$ cat src/rtl/hazard_unit.sv
// Pipeline hazard controller: stall/flush generation, EX forwarding selects,
// data-memory freeze tracking and saturating hazard event counters.
module hazard_unit #(
  parameter int CNT_W   = 32,
  parameter int TIMEOUT = 255
) (
  input  logic             clk,
  input  logic             rst,
  input  logic [4:0]       rs1D,
  input  logic [4:0]       rs2D,
  input  logic [4:0]       rs1E,
  input  logic [4:0]       rs2E,
  input  logic [4:0]       rdE,
  input  logic [1:0]       resultSrcE,
  input  logic             pcSrcE,
  input  logic [4:0]       rdM,
  input  logic [4:0]       rdW,
  input  logic             regWriteM,
  input  logic             regWriteW,
  input  logic             memReqM,
  input  logic             dmemReadyM,
  output logic             stallF,
  output logic             stallD,
  output logic             stallE,
  output logic             stallM,
  output logic             flushD,
  output logic             flushE,
  output logic [1:0]       forwardAE,
  output logic [1:0]       forwardBE,
  output logic [CNT_W-1:0] stallCnt,
  output logic [CNT_W-1:0] flushCnt,
  output logic             memTimeout
);

  localparam int WC_W = $clog2(TIMEOUT + 1);

  typedef enum logic {RUN, MEM_WAIT} state_t;

  state_t           state_q, state_d;
  logic [WC_W-1:0]  wait_cnt_q, wait_cnt_d;
  logic [CNT_W-1:0] stall_cnt_q, flush_cnt_q;
  logic             timeout_q;
  logic             freeze, lw_stall, timeout_hit;

  assign freeze   = memReqM & ~dmemReadyM;
  assign lw_stall = (resultSrcE == 2'b01) && (rdE != 5'd0) &&
                    ((rdE == rs1D) || (rdE == rs2D));

  always_comb begin
    state_d    = state_q;
    wait_cnt_d = wait_cnt_q;
    case (state_q)
      RUN: begin
        wait_cnt_d = '0;
        if (freeze) state_d = MEM_WAIT;
      end
      MEM_WAIT: begin
        if (wait_cnt_q != WC_W'(TIMEOUT)) wait_cnt_d = wait_cnt_q + WC_W'(1);
        if (dmemReadyM) state_d = RUN;
      end
      default: state_d = RUN;
    endcase
  end

  // Visible in the same cycle the wait budget runs out; the sticky flag holds it afterwards.
  assign timeout_hit = (state_q == MEM_WAIT) && !dmemReadyM &&
                       (wait_cnt_q == WC_W'(TIMEOUT));

  always_comb begin
    stallF    = 1'b0;
    stallD    = 1'b0;
    stallE    = 1'b0;
    stallM    = 1'b0;
    flushD    = 1'b0;
    flushE    = 1'b0;
    forwardAE = 2'b00;
    forwardBE = 2'b00;
    if (!rst) begin
      if (freeze) begin
        stallF = 1'b1;
        stallD = 1'b1;
        stallE = 1'b1;
        stallM = 1'b1;
      end else if (pcSrcE) begin
        flushD = 1'b1;
        flushE = 1'b1;
      end else if (lw_stall) begin
        stallF = 1'b1;
        stallD = 1'b1;
        flushE = 1'b1;
      end

      if (regWriteM && rdM != 5'd0 && rdM == rs1E)      forwardAE = 2'b10;
      else if (regWriteW && rdW != 5'd0 && rdW == rs1E) forwardAE = 2'b01;

      if (regWriteM && rdM != 5'd0 && rdM == rs2E)      forwardBE = 2'b10;
      else if (regWriteW && rdW != 5'd0 && rdW == rs2E) forwardBE = 2'b01;
    end
  end

  always_ff @(posedge clk or posedge rst) begin
    if (rst) begin
      state_q     <= RUN;
      wait_cnt_q  <= '0;
      stall_cnt_q <= '0;
      flush_cnt_q <= '0;
      timeout_q   <= 1'b0;
    end else begin
      state_q    <= state_d;
      wait_cnt_q <= wait_cnt_d;
      if (timeout_hit) timeout_q <= 1'b1;
      if (stallF && stall_cnt_q != '1) stall_cnt_q <= stall_cnt_q + CNT_W'(1);
      if (flushE && flush_cnt_q != '1) flush_cnt_q <= flush_cnt_q + CNT_W'(1);
    end
  end

  assign stallCnt   = stall_cnt_q;
  assign flushCnt   = flush_cnt_q;
  assign memTimeout = timeout_q | timeout_hit;

endmodule

$ cat config.mk
export PLATFORM = asap7
export DESIGN_NAME = hazard_unit
export DESIGN_NICKNAME = d
export VERILOG_FILES = /design/src/rtl/hazard_unit.sv
export SDC_FILE = /design/constraint.sdc
export NUM_CORES = 1
export LEC_CHECK = 0
export BUFFER_PORTS_ARGS = -buffer_cell BUFx4_ASAP7_75t_R
export CORE_MARGIN = 1
export CORE_UTILIZATION = 50
export CORNER = BC
export CTS_CLUSTER_DIAMETER = 50
export DETAILED_ROUTE_END_ITERATION = 10
export PLACE_DENSITY = 0.79
export SETUP_SLACK_MARGIN = 15.0
export SYNTH_ARGS = -nofsm -noshare
export SYNTH_HDL_FRONTEND = slang
export SYNTH_SLANG_ARGS = --single-unit
$ cat constraint.sdc
# times in ps, capacitances in fF
create_clock -name clk -period 435 [get_ports clk]
set_clock_uncertainty 15 [all_clocks]
set_input_delay 87 -clock clk [delete_from_list [all_inputs] [get_ports clk]]
set_output_delay 87 -clock clk [all_outputs]
set_load 1 [all_outputs]
==> summary.md, run 1 <==
| Metric | Value |
|---|---|
| Net Sw Power | 0.192 mW |
| Routability cong. | 0.550 |
| P&R area growth vs syn | 29.6% |
| Combinational Power Share | 0.302 |
| Compound-cell area share of the yosys netlist | 0.0405 |
| Initial drt markers | 79 |
| Total wire length | 1.25 mm |
| Adder-cell share of the synthesized area | 0 |
| Power Internal | 0.461 mW |
| FF+latch count, synth | 74 |
| Vias per cell | 6.58 |
| Root buffer cell | BUFx4 |
| Seq/Total Area, Yosys | 0.440 |
| Largest net degree at the start of global routing | 40 |
| Top cells by area, synth | DFFASRHQNx1 (44%), XNOR2x2 (15%), OR4x1 (6.2%), INVx1 (5.1%), XOR2x2 (5.0%) |
| Slew HR | 0.543 |
| Vias in the first global route | 4,324 |
| Worst EP required | 333 ps |
| Largest family of logic cells by synthesized area | XOR/XNOR gates |
| Crit. End Element | output pin |
| Wire per inst | 1.80 um |
| DP HPWL | 983 um |
| Inserted Diodes | 0 |
| CTS Buf Count | 9 |
| Final number of setup-violating endpoints | 0 |
| H-Tree Depth | 3 |
| Max cap viols | 0 |
| Final period util | 0.805 |
| Worst Hold Class | flip-flop to flip-flop |
| RSZ-0062 raised after global routing | no |
| Post-synth cell types | 25 |
| Die Wd | 13.3 um |
| Most used cell, CP | OR3x1 |
| Critical path's largest stage delay | 52 ps |
| Antenna Nets Post-Route | 0 |
| CP max FO | 5 |
| Die area | 177 um^2 |
| Finished Cell Area | 82.6 um^2 |
| Number of buffers added on ports | 118 |
| Clk Latency, worst-skew pair | 47 ps |
| 1st-pass router iterations | 4 |
| Crit-path slowest cell | DFFASRHQNx1 |
| Synthesis Warnings | 1 |
| Hold Fails Final Rpt | 0 |
| CP Launch Type | flip-flop |
| Worst VDD drop | 4.00 mV |
| Arr. time, crit path | 248 ps |
| First-pass GRT wire length | 2.07 mm |
| Gate Count Post-Synth | 418 |
| Vias | 4,583 |
| Clock network fraction of design power | 0.311 |
| Outcome | complete, no violations |
| Leading cell type in the layout, fill and taps excluded | BUFx4 |
| Min cycle time layout | 350 ps |
| Static Leak | 45.2 nW |
| Fin Setup TNS | 0 ps |
| Aggregate global routing overflow | 0 |
| Slew at the pin closest to its max-slew limit | 146 ps |
| Crit-path cells | OR3x1, OR3x1, OR3x1, OR3x1, OAI21x1, BUFx4 |
| CTS hold repair buffers | 0 |
| Synth top area share | 0.440 |
| Share of cells above drive strength 1 | 0.402 |
| Cell Rows | 41 |
| Max Fclk | 2.85 GHz |
| Switching Share | 0.294 |
| Commonest cells after routing, fill and taps aside | BUFx4 (127), INVx1 (74), DFFASRHQNx1 (74), TIEHIx1 (74), XNOR2x2 (61) |
| Simple-gate share of the synthesized area | 0.217 |
| All-Layer GR Usage | 0.0886 |
| Cell accounting for the most synthesized area | DFFASRHQNx1 |
| Synth Cell Area | 63.7 um^2 |
| Clock Path Buffers | 2 |
| Dpl cell area | 80.5 um^2 |
| Post-CTS setup buffers | 0 |
| CTS resizes | 0 |
| Starting Density | 0.513 |
| Number of nets in the layout | 653 |
| Clk pin slew, worst setup/hold paths | 17 ps |
| I/O pin total | 119 |
| XOR/XNOR share of the synthesized area | 0.231 |
| Slew Limit Fails | 0 |
| Height of the die | 13.3 um |
| Drt drc | 0 |
| CTS tree | built |
| WS Path Type | flip-flop to output pin |
| Core area | 124 um^2 |
| Sequential share of power | 0.387 |
| Pwr Density | 7900 nW/um^2 |
| Syn_area_per_cell | 0.152 um^2 |
| Clock Sinks | 74 |
-- layer usage --
layer | vias to the layer above | GRT usage | share of wire | routed length [um]
M1 | 1695 | - | - | -
M2 | 2452 | 0.199 | 0.35 | 439
M3 | 344 | 0.165 | 0.47 | 583
M4 | 92 | 0.0336 | 0.11 | 139
M5 | 0 | 0.0448 | 0.071 | 89
M6 | 0 | 0 | 0 | 0
M7 | - | 0 | 0 | 0
-- state kept, by name (all words and copies together) (netlist names) --
register / count
flushCnt: 32
stallCnt: 32
state_q: 1
timeout_q: 1
wait_cnt_q: 8
-- layout make-up --
class	instances	area [um^2]
fill	638	41.8
multi-input combinational	253	31.1
sequential	74	28.1
timing repair buffer	122	12.4
inverter	75	3.30
tie	74	3.24
tap	82	2.39
clock buffer	16	2.06
-- Yosys cell counts --
| library cell | count |
|---|---|
| OR5x1 | 26 |
| TIEHIx1 | 1 |
| OR4x1 | 39 |
| AND4x1 | 4 |
| NAND2x1 | 3 |
| BUFx3 | 3 |
| INVx1 | 75 |
| BUFx6f | 1 |
| DFFASRHQNx1 | 74 |
| NOR3x1 | 1 |
| AOI21x1 | 9 |
| OAI21x1 | 9 |
| XOR2x2 | 20 |
| NOR2x1 | 5 |
| OA21x2 | 3 |
| XNOR2x1 | 10 |
| OR3x2 | 2 |
| AOI211x1 | 1 |
| OR2x2 | 13 |
| AND3x1 | 5 |
| XNOR2x2 | 61 |
| AND2x2 | 6 |
| OR4x2 | 3 |
| BUFx2 | 11 |
| OR3x1 | 33 |
-- path summary, 6_finish.rpt --
kind	start	cells after the start	endpoint	slack, ps
setup / recovery	wait_cnt_q[0]	6	memTimeout	85
hold / removal	timeout_q	1	timeout_q	24
setup reg to reg	stallCnt[0]	6	stallCnt[8]	96
hold reg to reg	timeout_q	1	timeout_q	24
max in group asynchronous	rst	3	flushCnt[5]	312
min in group asynchronous	rst	3	stallCnt[31]	57
-- metrics by stage --
step / setup slack [ps] / hold slack, ps / cells / total power [mW] / util
after global routing: 74.7 / 25.8 / 696 / 0.674 / 0.664
after detailed placement: 103 / 24.0 / 680 / 0.455 / 0.648
after floorplan: 53.8 / 22.4 / 491 / 0.372 / -
final: 84.7 / 24.1 / 696 / 0.653 / 0.664
after CTS: 83.7 / 24.1 / 696 / 0.656 / 0.664
after global placement: 103 / 23.6 / 680 / 0.452 / 0.648
-- worst max-delay path, delay by kind of cell (launching register included) --
family	cells	cell delay, ps
simple gates	4	120
flops	1	52
buf+inv	1	19
compound gates	1	10
-- power groups by stage --
stage,Sequential [mW],Combinational (mW),Clock (mW)
after global routing,0.255,0.206,0.214
after CTS,0.252,0.199,0.205
final,0.252,0.197,0.203
after global placement,0.256,0.196,0
after floorplan,0.252,0.120,0
after detailed placement,0.257,0.198,0
-- kinds of logic after synthesis --
| family | after synthesis |
|---|---|
| compound gates | 22 |
| xor+xnor | 91 |
| flops | 74 |
| buf+inv | 90 |
| other cells | 1 |
| simple gates | 140 |
Note: power is estimated with default switching activity, not from simulation.
==> inputs of run 2 (changes only) <==
- clock period: 435 -> 310 ps (I/O delays scaled with it)
==> run 2 against run 1 <==
Effect of this change:
- combinational power increased by 44%
- clock-buffer cell count down 2
- sequential share of layout area is 0.47 points lower
- cell count is 1.9% higher
- register-to-register slack lost 75 ps
- via count decreased by 0.89%
==> summary.md, run 2 (synthesis gave the netlist of run 1 again) <==
| Metric | Value |
|---|---|
| Outcome | complete, no violations |
| RSZ-0062 raised after global routing | yes |
| WP buf/inv | 1 |
| Storage element area | 28.1 um^2 |
| Min cycle time layout | 296 ps |
| Vias | 4,542 |
| Worst Hold Class | input port to flip-flop |
| Placed cells | 685 |
| Sequential share of power | 0.392 |
| Largest net degree at the start of global routing | 43 |
| Slew at the pin closest to its max-slew limit | 100 ps |
| Switching Share | 0.301 |
| Antenna Nets Post-Route | 0 |
| Arr. time, crit path | 219 ps |
| Crit. End Element | output pin |
| Inserted Diodes | 0 |
| Grt peak-use layer | M2 |
| Worst EP required | 233 ps |
| Aggregate global routing overflow | 0 |
| Drt drc | 0 |
| Worst VDD drop | 7.78 mV |
| Cell Rows | 41 |
| CTS tree | built |
| Clock Sinks | 74 |
| Pwr Density | 10,700 nW/um^2 |
| Routability cong. | 0.535 |
| P&R area growth vs syn | 31.4% |
| Critical path's largest stage delay | 45 ps |
| M4 Use GR | 0.0266 |
| Dpl cell area | 81.1 um^2 |
| Footprint of the multi-input gates | 31.2 um^2 |
| GR M2 Demand/Resource | 0.191 |
| Max cap viols | 0 |
| Clk pin slew, worst setup/hold paths | 17 ps |
| Combinational Power Share | 0.317 |
| Most used cell, CP | OR3x1 |
| Power Internal | 0.626 mW |
| Commonest cells after routing, fill and taps aside | BUFx4 (126), INVx1 (74), DFFASRHQNx1 (74), TIEHIx1 (74), XNOR2x2 (61) |
| CP max FO | 2 |
| # fillers | 623 |
| Hold Fails Final Rpt | 0 |
| Final Non-Filler Cells | 709 |
| Post-place setup slack | 20.3 ps |
| Final worst setup slack | 13.9 ps |
| Clock network fraction of design power | 0.291 |
| Root buffer cell | BUFx4 |
| Core Util, Final | 0.673 |
| CP top delay family | simple AND/OR/NAND/NOR gates |
| Crit-path cells | OR3x1, OR3x2, OR3x1, OR3x1, OAI21x1, BUFx4f |
| Wire per inst | 1.77 um |
| Max Fclk | 3.38 GHz |
| WS Path Type | flip-flop to output pin |
| DP HPWL | 996 um |
| I/O pin total | 119 |
| CTS hold repair buffers | 0 |
| Clk Latency, worst-skew pair | 47 ps |
| Height of the die | 13.3 um |
| Crit-path slowest cell | DFFASRHQNx1 |
| First-pass GRT wire length | 2.05 mm |
| Core area | 124 um^2 |
| GRT M3 Usage | 0.167 |
| Die Wd | 13.3 um |
| Total wire length | 1.26 mm |
| Number of nets in the layout | 667 |
| Leading cell type in the layout, fill and taps excluded | BUFx4 |
| H-Tree Depth | 3 |
| Final period util | 0.955 |
| Vias in the first global route | 4,404 |
| Clock Path Buffers | 2 |
| Initial drt markers | 92 |
| Fin Setup TNS | 0 ps |
| Hold slack | 10.2 ps |
| Slew Limit Fails | 0 |
| Slew HR | 0.687 |
| CTS Buf Count | 9 |
| Finished Cell Area | 83.7 um^2 |
| Number of buffers added on ports | 118 |
| Static Leak | 47.0 nW |
| CP Launch Type | flip-flop |
| All-Layer GR Usage | 0.0884 |
| Pwr Total | 0.897 mW |
| Die area | 177 um^2 |
| Final number of setup-violating endpoints | 0 |
| Net Sw Power | 0.270 mW |
| Vias per cell | 6.41 |
| 1st-pass router iterations | 3 |
| Starting Density | 0.513 |
| Share of cells above drive strength 1 | 0.416 |
[run 2: cell types whose count changed in the layout (fill, tap and decap cells not counted)]
cell,previous run,this run
OR3x2,2,3
INVx4,0,1
BUFx4f,0,1
BUFx4,127,126
INVx2,1,0
OR3x1,33,32
BUFx3,4,16
BUFx6f,0,2
INVx3,0,1
BUFx12,2,1
BUFx2,2,1
[run 2: worst paths after layout]
kind	start	to	slack, ps	cells after the start
max	wait_cnt_q[2]	memTimeout	14	6
min	dmemReadyM	timeout_q	10	2
max reg2reg	stallCnt[6]	stallCnt[8]	21	7
min reg2reg	timeout_q	timeout_q	24	1
max in group asynchronous	rst	flushCnt[5]	211	3
min in group asynchronous	rst	stallCnt[21]	37	3
[run 2: what timing repair did]
item / 4_1_cts / 5_1_grt
resized for setup: 2 / 0
setup endpoints to repair: 1 / 1
pin swaps: 5 / 3
setup buffers: 7 / 2
[run 2: power by group through the flow]
stage | clock network [mW] | logic (mW) | registers [mW]
floorplan | 0 | 0.168 | 0.353
global placement | 0 | 0.282 | 0.357
detailed placement | 0 | 0.285 | 0.358
finish | 0.261 | 0.284 | 0.351
CTS | 0.265 | 0.287 | 0.352
global route | 0.275 | 0.297 | 0.355
[run 2: layout make-up]
| type | count | share of cell area |
|---|---|---|
| clock buffer | 14 | 0.0209 |
| inverter | 75 | 0.0397 |
| multi-input combinational | 253 | 0.372 |
| tie | 74 | 0.0387 |
| sequential | 74 | 0.335 |
| tap | 82 | 0.0286 |
| timing repair buffer | 136 | 0.164 |
| clock inverter | 1 | 0.000871 |
[run 2: per-layer routing]
metal | vias to the layer above | routed length (um)
M1 | 1718 | -
M2 | 2411 | 433
M3 | 308 | 594
M4 | 105 | 116
M5 | 0 | 111
M6 | 0 | 0
M7 | - | 0
[run 2: worst reg2reg max path, stage delays in order, from the launching register on]
cell and delay (ps):
DFFASRHQNx1 55, OR5x1 37, OR4x1 37, OR5x1 46
NOR2x1 13, BUFx6f 22, OR5x1 30, XNOR2x2 21
==> inputs of run 3 (changes only) <==
- CORE_UTILIZATION: 50 -> 55
- PLACE_DENSITY: 0.79 -> 0.82
- clock period: 310 -> 320 ps (I/O delays scaled with it)
==> run 3 against run 2 <==
Effect of this change:
- power down 0.58%
- sequential power down 2%
- non-clock buffer count down 4
- via count up 0.20%
- global-route usage up 0.71 points
- wire length up 0.32%
- critical path depth unchanged
- core utilization up 6.8 points
- critical path type unchanged
- setup slack better by 5.4 ps
==> summary.md, run 3 (synthesis gave the netlist of run 1 again) <==
| Metric | Value |
|---|---|
| Outcome | complete, no violations |
| Arr. time, crit path | 222 ps |
| Pwr Density | 10,700 nW/um^2 |
| Static Leak | 46.9 nW |
| Die area | 163 um^2 |
| Clk pin slew, worst setup/hold paths | 17 ps |
| Max cap viols | 0 |
| Core area | 113 um^2 |
| Pwr Total | 0.892 mW |
| Final number of setup-violating endpoints | 0 |
| Post-place setup slack | 29.7 ps |
| Hold Fails Final Rpt | 0 |
| CTS tree | built |
| Height of the die | 12.8 um |
| Worst Hold Class | input port to flip-flop |
| Max Fclk | 3.33 GHz |
| P&R area growth vs syn | 31.0% |
| Slew HR | 0.450 |
| Final worst setup slack | 19.4 ps |
| Worst EP required | 241 ps |
| # fillers | 561 |
| Root buffer cell | BUFx4 |
| WS Path Type | flip-flop to output pin |
| CP max FO | 3 |
| Wire per inst | 1.79 um |
| Initial drt markers | 147 |
| Number of nets in the layout | 663 |
| Fin Setup TNS | 0 ps |
| Vias per cell | 6.48 |
| RSZ-0062 raised after global routing | yes |
| 1st-pass router iterations | 3 |
| Leading cell type in the layout, fill and taps excluded | BUFx4 |
| Number of buffers added on ports | 118 |
| Core Util, Final | 0.741 |
| Total wire length | 1.26 mm |
| CP Launch Type | flip-flop |
| I/O pin total | 119 |
| Slew Limit Fails | 0 |
| Min cycle time layout | 301 ps |
| Cell Rows | 39 |
| Share of cells above drive strength 1 | 0.413 |
| Routability cong. | 0.531 |
| Vias | 4,551 |
| Die Wd | 12.8 um |
| Slew at the pin closest to its max-slew limit | 176 ps |
| Worst VDD drop | 4.60 mV |
| CTS Buf Count | 9 |
| Clk Latency, worst-skew pair | 47 ps |
| Largest net degree at the start of global routing | 75 |
| Starting Density | 0.566 |
| Aggregate global routing overflow | 0 |
| Clock Sinks | 74 |
| Commonest cells after routing, fill and taps aside | BUFx4 (126), INVx1 (74), DFFASRHQNx1 (74), TIEHIx1 (74), XNOR2x2 (61) |
| First-pass GRT wire length | 2.06 mm |
| Final period util | 0.940 |
| All-Layer GR Usage | 0.0955 |
| H-Tree Depth | 3 |
| Drt drc | 0 |
| Crit. End Element | output pin |
| Vias in the first global route | 4,428 |
| Inserted Diodes | 0 |
| Hold slack | 13.1 ps |
| DP HPWL | 997 um |
| Clock Path Buffers | 2 |
| CTS hold repair buffers | 0 |
| Antenna Nets Post-Route | 0 |
==> run 3: area by class of cell <==
type                       instances  area, um^2  share of cell area
clock buffer                      14        1.91              0.0229
clock inverter                     2       0.175             0.00210
inverter                          75        3.31              0.0397
multi-input combinational        253        31.2               0.373
sequential                        74        28.1               0.336
tap                               78        2.27              0.0273
tie                               74        3.24              0.0388
timing repair buffer             132        13.3               0.160
==> run 3: path summary, 6_finish.rpt <==
kind,start,to,slack [ps],cells past startpoint
min reg2reg,timeout_q,timeout_q,24,1
max,wait_cnt_q[0],memTimeout,19,6
max reg2reg,stallCnt[6],stallCnt[8],24,7
min in group asynchronous,rst,stallCnt[22],58,3
max in group asynchronous,rst,stallCnt[8],192,3
min,dmemReadyM,timeout_q,13,2
==> run 3: metrics by stage <==
step	std cells	instance area (um^2)
global placement	677	80.6
global route	702	83.5
finish	702	83.5
floorplan	491	67.0
detailed placement	677	80.6
CTS	698	83.1
==> run 3: what timing repair did <==
action | in CTS | in global routing
setup buffers | 5 | 4
endpoints found under the hold margin | 0 | 0
gates resized for setup | 1 | 1
pin swaps | 4 | 5
setup endpoints to repair | 1 | 1
==> run 3: power by group <==
group	internal [mW]	switching (mW)	leakage [nW]	total [mW]
Sequential	0.301	0.0420	8.06	0.343
Combinational	0.168	0.103	37.1	0.271
Clock	0.155	0.123	1.73	0.278
==> run 3: worst max-delay path: stages (launching register included) <==
cell and delay, ps:
DFFASRHQNx1 45, OR3x1 26, OR3x2 25, OR3x1 26, OR3x1 27, OAI21x1 12, BUFx4f 14
==> run 3: metal layers <==
layer  global-route usage  part of all wire  up-vias  routed length [um]
M1                      -                 -     1709                   -
M2                  0.203              0.34     2429                 422
M3                  0.196              0.51      339                 640
M4                 0.0403              0.11       72                 137
M5                 0.0296             0.046        2                  58
M6                      0                 0        0                   0
M7                      0                 0        -                   0
